File: src/rtl/boot_ctrl.sv
// boot_ctrl: streams a program into instruction memory, then runs the core
// out of reset until it parks on halt_pc or exceeds its cycle budget.
//
// Ports:
//   CLK, RST                  clock, asynchronous active-high reset
//   load_valid/ready/data/last  program word stream (ready only while loading)
//   start                     begin a run, or re-run the loaded program
//   reload                    drop the program and return to loading
//   halt_pc, core_pc          halt (self-loop) address and live core PC
//   core_rst                  core reset, released only while running
//   imem_we/addr/wdata        instruction-memory write port
//   words_loaded              words written since loading began
//   cycle_count               cycles spent in the current or last run
//   done, pass                run finished; finished by halt, not timeout
module boot_ctrl #(
    parameter int XLEN        = 32,
    parameter int IMEM_DEPTH  = 256,
    parameter int CNT_W       = 16,
    parameter int CYCLE_LIMIT = 1000,
    parameter int HALT_HOLD   = 2
) (
    input  logic                          CLK,
    input  logic                          RST,
    input  logic                          load_valid,
    output logic                          load_ready,
    input  logic [XLEN-1:0]               load_data,
    input  logic                          load_last,
    input  logic                          start,
    input  logic                          reload,
    input  logic [XLEN-1:0]               halt_pc,
    input  logic [XLEN-1:0]               core_pc,
    output logic                          core_rst,
    output logic                          imem_we,
    output logic [$clog2(IMEM_DEPTH)-1:0] imem_addr,
    output logic [XLEN-1:0]               imem_wdata,
    output logic [$clog2(IMEM_DEPTH):0]   words_loaded,
    output logic [CNT_W-1:0]              cycle_count,
    output logic                          done,
    output logic                          pass
);

    localparam int AW = $clog2(IMEM_DEPTH);
    localparam int HW = $clog2(HALT_HOLD + 1);

    typedef enum logic [2:0] {
        S_LOAD,
        S_WAIT,
        S_RUN,
        S_HALT,
        S_TIMEOUT
    } state_t;

    state_t state;
    state_t state_nxt;

    logic [AW-1:0]    wptr;
    logic [AW:0]      wcnt;
    logic [CNT_W-1:0] cyc;
    logic [HW-1:0]    hold;
    logic             done_q;
    logic             pass_q;

    logic accept;
    logic last_beat;
    logic go;
    logic halt_det;
    logic tmo_det;
    logic enter_load;
    logic enter_run;

    assign accept     = load_valid & load_ready;
    // The final memory slot ends the load even without load_last.
    assign last_beat  = load_last | (wptr == AW'(IMEM_DEPTH - 1));
    assign go         = start & (wcnt != '0);
    assign halt_det   = (hold >= HW'(HALT_HOLD));
    assign tmo_det    = (cyc == CNT_W'(CYCLE_LIMIT - 1));
    assign enter_load = (state != S_LOAD) && (state_nxt == S_LOAD);
    assign enter_run  = (state != S_RUN) && (state_nxt == S_RUN);

    always_ff @(posedge CLK or posedge RST) begin
        if (RST) begin
            state <= S_LOAD;
        end else begin
            state <= state_nxt;
        end
    end

    // reload is tested before start so it wins when both are high.
    always_comb begin
        state_nxt = state;
        unique case (state)
            S_LOAD: begin
                if (accept && last_beat) state_nxt = S_WAIT;
            end
            S_WAIT, S_HALT, S_TIMEOUT: begin
                if (reload)  state_nxt = S_LOAD;
                else if (go) state_nxt = S_RUN;
            end
            S_RUN: begin
                if (halt_det)     state_nxt = S_HALT;
                else if (tmo_det) state_nxt = S_TIMEOUT;
            end
            default: state_nxt = S_LOAD;
        endcase
    end

    always_comb begin
        load_ready = 1'b0;
        core_rst   = 1'b1;
        unique case (state)
            S_LOAD:  load_ready = 1'b1;
            S_RUN:   core_rst   = 1'b0;
            default: ;
        endcase
    end

    always_ff @(posedge CLK or posedge RST) begin
        if (RST) begin
            wptr   <= '0;
            wcnt   <= '0;
            cyc    <= '0;
            hold   <= '0;
            done_q <= 1'b0;
            pass_q <= 1'b0;
        end else begin
            if (accept) begin
                wptr <= wptr + AW'(1);
                wcnt <= wcnt + (AW+1)'(1);
            end else if (enter_load) begin
                wptr <= '0;
                wcnt <= '0;
            end

            if (enter_run) begin
                cyc  <= '0;
                hold <= '0;
            end else if (state == S_RUN) begin
                // Count only cycles that stay in RUN so the value
                // freezes at the last run cycle on exit.
                if (state_nxt == S_RUN) cyc <= cyc + CNT_W'(1);
                if (core_pc == halt_pc) begin
                    if (!halt_det) hold <= hold + HW'(1);
                end else begin
                    hold <= '0;
                end
            end

            done_q <= (state_nxt == S_HALT) || (state_nxt == S_TIMEOUT);
            pass_q <= (state_nxt == S_HALT);
        end
    end

    assign imem_we      = accept;
    assign imem_addr    = wptr;
    assign imem_wdata   = load_data;
    assign words_loaded = wcnt;
    assign cycle_count  = cyc;
    assign done         = done_q;
    assign pass         = pass_q;

endmodule

File: config.mk
export PLATFORM = ihp-sg13g2
export DESIGN_NAME = boot_ctrl
export DESIGN_NICKNAME = d
export VERILOG_FILES = /design/src/rtl/boot_ctrl.sv
export SDC_FILE = /design/constraint.sdc
export NUM_CORES = 1
export LEC_CHECK = 0
export ABC_AREA = 1
export BUFFER_PORTS_ARGS = -buffer_cell sg13g2_buf_2
export CAP_MARGIN = 10
export CORE_MARGIN = 24
export CORE_UTILIZATION = 48
export CTS_BUF_LIST = sg13g2_buf_4
export CTS_CLUSTER_SIZE = 6
export DETAILED_ROUTE_END_ITERATION = 10
export GPL_TIMING_DRIVEN = 1
export PLACE_DENSITY = 0.94
export SETUP_SLACK_MARGIN = 0.02
export SLEW_MARGIN = 0
export SYNTH_ARGS = -nofsm -noshare
export SYNTH_HDL_FRONTEND = slang
export SYNTH_SLANG_ARGS = --single-unit
File: constraint.sdc
create_clock -name CLK -period 1.7 [get_ports CLK]
set_input_delay 0.255 -clock CLK [delete_from_list [all_inputs] [get_ports CLK]]
set_output_delay 0.255 -clock CLK [all_outputs]
set_load 0.02 [all_outputs]
==> summary.txt, run 1 <==
outcome -> finished clean
Power Density -> 468.2 mW/mm²
Clk pin slew, worst setup/hold paths -> 40 ps
Final Max Slew Viols -> 0
die width -> 149.0 µm
slew margin rel. -> 89.27%
fin crit period -> 1515 ps
YS warnings -> 1
Metal4 Use GR -> 0.2933%
max-fanout violation count -> 0
Clock Tree Buf Depth -> 2
Reg power frac -> 55.5%
GRT Total Usage -> 7.326%
CTS HTree Levels -> 3
Metal3 WL -> 4055 µm
initial antenna violation count -> 0
RD Place Congestion -> 0.5464
switch share -> 28.95%
leading area contributor after synthesis -> dfrbpq_1
RSZ-0062 raised after global routing -> no
fillcell total -> 568
CP Capture Type -> flip-flop
first-pass GRT wire length -> 17,590 µm
clock tree root buffer cell -> buf_4
largest net degree at the start of global routing -> 9
Rows -> 26
n_taps -> 0
number of synthesized register bits -> 40
Pre-antenna DRT Iters -> 4
final wirelength -> 11,580 µm
synthesized area per cell -> 13.01 µm²
Post-CTS Hold Buffers -> 0
achievable frequency -> 660.0 MHz
Worst setup SP type -> flip-flop
area delta synth->final -> 18.58%
WS Path Type -> reg2reg
Worst Hold Class -> reg2reg
die area -> 0.02219 mm²
DRC viols -> 0
Int Pwr -> 1.930 mW
worst-skew pair later-pin latency -> 230 ps
Final ANT Viol Nets -> 0
Yosys cell types -> 28
Netlist Area Pre-Place -> 0.004893 mm²
compound-cell area share of the yosys netlist -> 9.453%
Synth area leaders -> dfrbpq_1, nand2_1, o21ai_1
simple-gate area share of the yosys netlist -> 28.25%
number of max-cap violations -> 0
vias in the first global route -> 2,588
IO Pins -> 172
post-route cell area -> 0.005802 mm²
via count -> 2,617
Buffers on Ports -> 107
Final #Nets -> 575
CTS tree -> done
xor and xnor fraction of the mapped netlist area -> 8.899%
ant diodes -> 0
vias per cell -> 5.556
placed inst area -> 0.005672 mm²
final setup violation count -> 0
GR Util Metal3 -> 9.002%
drt wl/cell -> 24.58 µm
Critical Path Fanout Max -> 7
most common cell after layout, fill and taps aside -> buf_2
Synth Instances -> 376
sequential area share after synthesis -> 40.05%
Comb pwr share -> 29.8%
Die H -> 149.0 µm
setup bufs post-CTS -> 0
mux share of post-synthesis cell area -> 0%
VDD IR max -> 5152 µV
Net Count, Synth -> 478
placed instance count -> 462
Iter 0 DRT Violations -> 166
CP required -> 1810 ps
P_sw -> 0.7865 mW
Initial Util -> 49.40%
clock skew -> 7.137 ps
CTS buffer count -> 9
final hold vios -> 0
Hold WS -> 315.7 ps
flop-to-flop setup slack -> 180 ps
GRT busiest layer -> Metal2
Arr. time, crit path -> 1630 ps
largest family of logic cells by synthesized area -> simple AND/OR/NAND/NOR gates
Slew @ Worst Pin -> 268.9 ps
Final Cycle Share -> 89.13%
CTS Sinks -> 40
fin cells -> 471
Metal4 WL -> 554 µm
leak pwr -> 282.3 nW
share of the synthesized area in the top cell type -> 40.05%
most frequent cells in the layout -> buf_2, nand2_1, inv_1
wl on Metal2 -> 6968 µm
HPWL after DPL -> 9900 µm
setup TNS -> 0 ps
total grt overflow -> 0
Core ar. -> 0.009907 mm²
Metal2 Use GR -> 21.56%
layout cell share with drive strength beyond 1 -> 29.51%
PostCTS Resize Cnt -> 0
clock power share -> 14.7%
flip-flops by register name, summed over array words and instances, names as in the netlist:
register / cells
imem_addr: 8
words_loaded: 9
hold: 2
state: 3
pass: 1
cycle_count: 16
done: 1
final timing paths:
check                                     start              end  cells after the start
worst max-delay path             cycle_count[7]  cycle_count[14]                     11
min in group asynchronous                   RST   cycle_count[3]                      2
worst min-delay path            words_loaded[8]  words_loaded[8]                      1
max in group asynchronous                   RST  words_loaded[4]                      4
worst min register to register  words_loaded[8]  words_loaded[8]                      1
worst max register to register   cycle_count[7]  cycle_count[14]                     11
layer usage:
layer / part of all wire (%) / vias to the layer above
Metal5: 0 / -
Metal4: 4.8 / 0
Metal3: 35 / 102
Metal2: 60 / 1122
Metal1: - / 1393
power by group through the flow:
stage | combinational [mW] | clock [mW] | sequential (mW)
after global routing | 0.904 | 0.449 | 1.52
after floorplan | 0.546 | 0 | 1.57
after detailed placement | 0.815 | 0 | 1.52
after CTS | 0.819 | 0.409 | 1.51
final | 0.811 | 0.399 | 1.51
after global placement | 0.787 | 0 | 1.52
final cells by class:
cell class                 count  area [µm²]  area share, %
sequential                    40        1960          33.77
inverter                      58       326.6          5.629
multi-input combinational    239        2281          39.31
timing repair buffer         125        1105          19.04
clock buffer                   9       130.6          2.251
per-stage QoR:
stage               setup slack [ps]  util (%)  power (mW)
finish                         184.8     58.57       2.717
global route                   28.13     58.57       2.874
global placement               286.4     57.25       2.303
CTS                            171.8     58.57       2.737
floorplan                      441.8         -       2.118
detailed placement             196.8     57.25       2.340
Yosys cell counts:
| cell type | count |
|---|---|
| nand2_1 | 54 |
| inv_1 | 52 |
| dfrbpq_1 | 40 |
| buf_1 | 34 |
| o21ai_1 | 34 |
| nand3_1 | 29 |
| nor2_1 | 24 |
| xor2_1 | 17 |
| xnor2_1 | 13 |
| a21oi_1 | 12 |
| nand4_1 | 10 |
| nand2b_1 | 9 |
| nand2_2 | 7 |
| nor3_1 | 7 |
| inv_2 | 6 |
| nor2b_1 | 5 |
| nor4_1 | 4 |
| a22oi_1 | 3 |
| nor2_2 | 3 |
| buf_2 | 2 |
| buf_8 | 2 |
| nor2b_2 | 2 |
| nor3_2 | 2 |
| a21o_1 | 1 |
| and2_1 | 1 |
| buf_4 | 1 |
| nand3b_1 | 1 |
| nor4_2 | 1 |
worst max-delay path, stage by stage (launching register included):
cell	delay, ps
dfrbpq_1	240
nand3_1	150
nand3b_1	150
nor2_1	100
nor3_1	60
nor2b_2	70
nand2_2	70
nor2b_2	80
buf_1	170
buf_1	150
nand4_1	120
nand2_1	60
logic make-up (layout without fill, tap and decap cells):
kind of cell,count (synthesis),after routing
XOR/XNOR,30,30
AO/OA/AOI/OAI,50,50
flip-flops,40,40
buffers and inverters,97,192
AND/OR/NAND/NOR,159,159
(Power assumes the default switching activity.)
==> run 2: changes to the inputs <==
--- a/config.mk
+++ b/config.mk
@@ -6,7 +6,7 @@
 export NUM_CORES = 1
 export LEC_CHECK = 0
 export ABC_AREA = 1
-export BUFFER_PORTS_ARGS = -buffer_cell sg13g2_buf_2
+export BUFFER_PORTS_ARGS = -buffer_cell sg13g2_buf_4
 export CAP_MARGIN = 10
 export CORE_MARGIN = 24
 export CORE_UTILIZATION = 48
==> summary.txt, run 2 (synthesis results as in run 1) <==
Slew @ Worst Pin -> 224.8 ps (-44.11 ps)
Critical Path Fanout Max -> 8 (+1)
final design utilization -> 64.58% (+6.0 points)
PostCTS Resize Cnt -> 0 (unchanged)
Reg power frac -> 53.7% (-1.8 points)
final hold vios -> 0 (unchanged)
fin cells -> 473 (+0.42%)
most common cell after layout, fill and taps aside -> buf_4
total power -> 2.817 mW (+3.7%)
Worst Hold Class -> in2async
worst r2r path cells -> 11 (unchanged)
slew margin rel. -> 91.03% (+1.8 points)
max reg flops -> 16 (unchanged)
outcome -> finished clean
vias in the first global route -> 2,603 (+0.58%)
Worst setup SP type -> flip-flop
final wirelength -> 11,680 µm (+0.87%)
Final ANT Viol Nets -> 0 (unchanged)
Comb pwr share -> 32.4% (+2.6 points)
P_sw -> 0.7915 mW (+0.64%)
clock tree root buffer cell -> buf_4
Pre-antenna DRT Iters -> 4 (unchanged)
final setup violation count -> 0 (unchanged)
Iter 0 DRT Violations -> 164 (-1.2%)
flop-to-flop setup slack -> 200 ps (about the same)
n_taps -> 0 (unchanged)
Rows -> 26 (unchanged)
setup TNS -> 0 ps (unchanged)
die width -> 149.0 µm (unchanged)
first-pass GRT wire length -> 17,650 µm (+0.33%)
initial antenna violation count -> 0 (unchanged)
CTS tree -> done
DRC viols -> 0 (unchanged)
switch share -> 28.10% (-0.85 points)
die area -> 0.02219 mm² (unchanged)
drt wl/cell -> 24.69 µm (+0.45%)
Die H -> 149.0 µm (unchanged)
Critical R2R Capture -> cycle_count[9]
achievable frequency -> 665.2 MHz (+0.78%)
CTS buffer count -> 9 (unchanged)
fillcell total -> 531 (-6.5%)
GRT Total Usage -> 7.313% (-0.014 points)
placed instance count -> 462 (unchanged)
Final Cycle Share -> 88.44% (-0.69 points)
ant diodes -> 0 (unchanged)
Clock Tree Buf Depth -> 2 (unchanged)
leak pwr -> 261.5 nW (-7.4%)
Power Density -> 440.3 mW/mm² (-6.0%)
HPWL after DPL -> 10,170 µm (+2.7%)
Clk pin slew, worst setup/hold paths -> 40 ps (about the same)
Initial Util -> 49.40% (unchanged)
CTS Sinks -> 40 (unchanged)
most frequent cells in the layout -> buf_4, nand2_1, inv_1
Final #Nets -> 577 (+0.35%)
CTS HTree Levels -> 3 (unchanged)
via count -> 2,649 (+1.2%)
WS Path Type -> reg2reg
VDD IR max -> 4138 µV (-20%)
IO Pins -> 172 (unchanged)
largest net degree at the start of global routing -> 9 (unchanged)
area delta synth->final -> 30.74%
Arr. time, crit path -> 1600 ps (-30 ps)
clock skew -> 3.234 ps (-3.904 ps)
clock power share -> 14.0% (-0.7 points)
RSZ-0062 raised after global routing -> no
layout cell share with drive strength beyond 1 -> 29.18% (-0.34 points)
max-fanout violation count -> 0 (unchanged)
CP required -> 1790 ps (-20 ps)
Core ar. -> 0.009907 mm² (unchanged)
Int Pwr -> 2.025 mW (+4.9%)
total grt overflow -> 0 (unchanged)
number of max-cap violations -> 0 (unchanged)
Buffers on Ports -> 107 (unchanged)
Final Max Slew Viols -> 0 (unchanged)
CP Capture Type -> flip-flop
fin crit period -> 1503 ps (-11.75 ps)
Worst R2R Start -> cycle_count[2]
vias per cell -> 5.600 (+0.79%)
RD Place Congestion -> 0.5447 (-0.31%)
worst-skew pair later-pin latency -> 230 ps (about the same)
-- run 2: cell type report --
type / count / area [µm²] / area share, %
clock buffer: 9 / 130.6 / 2.042
timing repair buffer: 127 / 1700 / 26.57
multi-input combinational: 239 / 2281 / 35.65
inverter: 58 / 326.6 / 5.105
sequential: 40 / 1960 / 30.63
-- run 2: worst max-delay path, stage by stage (launching register included) --
cell	delay, ps
dfrbpq_1	220
inv_1	100
nor2_2	90
nand3b_1	110
nor2_1	110
nor3_1	70
nor2b_2	70
nand2_2	70
nor2b_2	160
buf_1	200
nand3_1	110
o21ai_1	70
-- run 2: worst max-delay path by stage --
stage / from / endpoint / depth (start not counted) / slack, ps
final: cycle_count[2] / cycle_count[9] / 11 / 200
after global routing: words_loaded[0] / imem_addr[3] / 13 / 40
after CTS: cycle_count[2] / cycle_count[9] / 11 / 210
after detailed placement: cycle_count[0] / cycle_count[9] / 11 / 230
after global placement: cycle_count[7] / imem_addr[5] / 9 / 280
after floorplan: cycle_count[2] / cycle_count[15] / 8 / 440
-- run 2: power by group through the flow --
stage / clock network [mW] / registers (mW) / logic [mW]
3_3_place_gp: 0 / 1.52 / 0.872
5_1_grt: 0.445 / 1.52 / 1.01
2_1_floorplan: 0 / 1.57 / 0.546
4_1_cts: 0.402 / 1.51 / 0.906
6_report: 0.393 / 1.51 / 0.912
3_5_place_dp: 0 / 1.53 / 0.903
-- run 2: metal layers --
layer / vias to the layer above / global-route usage (%) / part of all wire [%] / wire [µm]
Metal1: 1396 / - / - / -
Metal4: 0 / 0.1467 / 2.3 / 263
Metal5: - / 0 / 0 / 0
Metal3: 64 / 9.275 / 35 / 4079
Metal2: 1189 / 21.29 / 63 / 7335
-- run 2: what timing repair did --
action | CTS | global route
hold buffers | 0 | 0
endpoints found under the setup margin | 0 | 4
setup buffers | 0 | 2
-- run 2: stage by stage --
| step | worst slack, ps | hold WS, ps | instance area [µm²] |
|---|---|---|---|
| after global routing | 40.05 | 279.2 | 6398 |
| after floorplan | 441.8 | 282.8 | 4893 |
| after detailed placement | 225.1 | 304.3 | 6252 |
| after CTS | 207.1 | 285.0 | 6383 |
| after global placement | 281.7 | 298.2 | 6252 |
| final | 196.6 | 288.1 | 6398 |
==> run 3: changes to the inputs <==
--- a/config.mk
+++ b/config.mk
@@ -8,6 +8,7 @@
 export ABC_AREA = 1
 export BUFFER_PORTS_ARGS = -buffer_cell sg13g2_buf_4
 export CAP_MARGIN = 10
+export CORE_ASPECT_RATIO = 1.4
 export CORE_MARGIN = 24
 export CORE_UTILIZATION = 48
 export CTS_BUF_LIST = sg13g2_buf_4
==> summary.txt, run 3 (synthesis results as in run 1) <==
clock power share -> 14.2% (+0.2 points)
RD Place Congestion -> 0.5174 (-5.0%)
fin crit period -> 1503 ps (-0.7180 ps)
CTS Sinks -> 40 (unchanged)
largest net degree at the start of global routing -> 9 (unchanged)
Critical Path Fanout Max -> 8 (unchanged)
Die H -> 167.5 µm (+12%)
Clock Tree Buf Depth -> 2 (unchanged)
first-pass GRT wire length -> 17,920 µm (+1.5%)
max-fanout violation count -> 0 (unchanged)
P_sw -> 0.7944 mW (+0.37%)
Core ar. -> 0.009634 mm² (-2.7%)
drt wl/cell -> 24.93 µm (+0.97%)
CP Capture Type -> flip-flop
Final ANT Viol Nets -> 0 (unchanged)
achievable frequency -> 665.5 MHz (about the same)
Reg power frac -> 53.6% (about the same)
outcome -> finished clean
slew margin rel. -> 89.89% (-1.1 points)
vias per cell -> 5.618 (+0.31%)
RSZ-0062 raised after global routing -> no
final setup violation count -> 0 (unchanged)
via count -> 2,646 (-0.11%)
clock skew -> 8.561 ps (+5.328 ps)
IO Pins -> 172 (unchanged)
CTS HTree Levels -> 3 (unchanged)
DRC viols -> 0 (unchanged)
VDD IR max -> 4804 µV (+16%)
Clk pin slew, worst setup/hold paths -> 40 ps (about the same)
clock tree root buffer cell -> buf_4
Arr. time, crit path -> 1590 ps (about the same)
worst-skew pair later-pin latency -> 220 ps (about the same)
WS Path Type -> reg2reg
total power -> 2.814 mW (about the same)
Worst Hold Class -> reg2reg
Worst setup SP type -> flip-flop
n_taps -> 0 (unchanged)
die area -> 0.02233 mm² (+0.62%)
vias in the first global route -> 2,664 (+2.3%)
final hold vios -> 0 (unchanged)
most frequent cells in the layout -> buf_4, nand2_1, inv_1
final wirelength -> 11,740 µm (+0.55%)
Pre-antenna DRT Iters -> 4 (unchanged)
Rows -> 30 (+15%)
leak pwr -> 249.5 nW (-4.6%)
Final #Nets -> 575 (-0.35%)
CP required -> 1790 ps (about the same)
initial antenna violation count -> 0 (unchanged)
max reg flops -> 16 (unchanged)
setup TNS -> 0 ps (unchanged)
Buffers on Ports -> 107 (unchanged)
CTS buffer count -> 9 (unchanged)
Final Cycle Share -> 88.39% (about the same)
Comb pwr share -> 32.2% (-0.2 points)
layout cell share with drive strength beyond 1 -> 29.72% (+0.55 points)
CTS tree -> done
Initial Util -> 50.79% (+1.4 points)
GRT Total Usage -> 7.271% (-0.041 points)
ant diodes -> 0 (unchanged)
switch share -> 28.23% (+0.13 points)
Slew @ Worst Pin -> 253.5 ps (+28.64 ps)
total grt overflow -> 0 (unchanged)
Power Density -> 440.6 mW/mm² (about the same)
die width -> 133.3 µm (-10%)
most common cell after layout, fill and taps aside -> buf_4
HPWL after DPL -> 10,100 µm (-0.66%)
Final Max Slew Viols -> 0 (unchanged)
number of max-cap violations -> 0 (unchanged)
Int Pwr -> 2.019 mW (-0.28%)
area delta synth->final -> 30.52%
Iter 0 DRT Violations -> 122 (-26%)
[run 3: metrics by stage]
stage	hold WS [ps]	utilization [%]	cell area [µm²]	worst slack, ps	cells
after floorplan	282.8	-	4893	441.8	376
final	323.3	66.29	6387	197.3	471
after global placement	296.3	64.92	6254	279.8	462
after global routing	335.8	66.29	6387	58.51	471
after detailed placement	313.8	64.92	6254	215.6	462
after CTS	313.9	66.27	6385	182.7	471
[run 3: final timing paths]
kind / cells after the start / start / slack, ps / to
min in group asynchronous: 2 / RST / 360 / cycle_count[4]
hold / removal: 2 / hold[0] / 320 / hold[0]
max in group asynchronous: 4 / RST / 920 / imem_addr[0]
setup / recovery: 12 / imem_addr[0] / 200 / cycle_count[7]
hold reg to reg: 2 / hold[0] / 320 / hold[0]
setup reg to reg: 12 / imem_addr[0] / 200 / cycle_count[7]
[run 3: critical path: stages, from the launching register on]
cell,delay [ps]
dfrbpq_1,210
nand2_1,130
nor2_2,100
nand2_2,70
nor2_1,80
nand4_1,150
nand2b_1,70
nand2_1,90
nand2_2,60
nor2b_2,70
buf_1,150
buf_1,110
o21ai_1,90
[run 3: final cells by class]
type | count | area [µm²]
clock buffer | 9 | 130.6
fill | 487 | 3248
inverter | 58 | 328.4
multi-input combinational | 239 | 2281
sequential | 40 | 1960
timing repair buffer | 125 | 1687
[run 3: power by group through the flow]
stage / registers [mW] / clock network [mW] / logic (mW)
global route: 1.52 / 0.442 / 0.995
detailed placement: 1.53 / 0 / 0.905
floorplan: 1.57 / 0 / 0.546
finish: 1.51 / 0.398 / 0.906
CTS: 1.51 / 0.407 / 0.910
global placement: 1.52 / 0 / 0.875
[run 3: timing repair]
action	in CTS	in global routing
hold endpoints to repair	0	0
setup buffers	0	0
hold buffers	0	0
gates resized for setup	0	1
endpoints found under the setup margin	0	2
[run 3: metal layers]
layer	GRT usage (%)	wire, µm	part of all wire (%)
Metal2	21.09	7173	61
Metal3	9.034	4067	35
Metal4	0.3255	502	4.3
Metal5	0	0	0
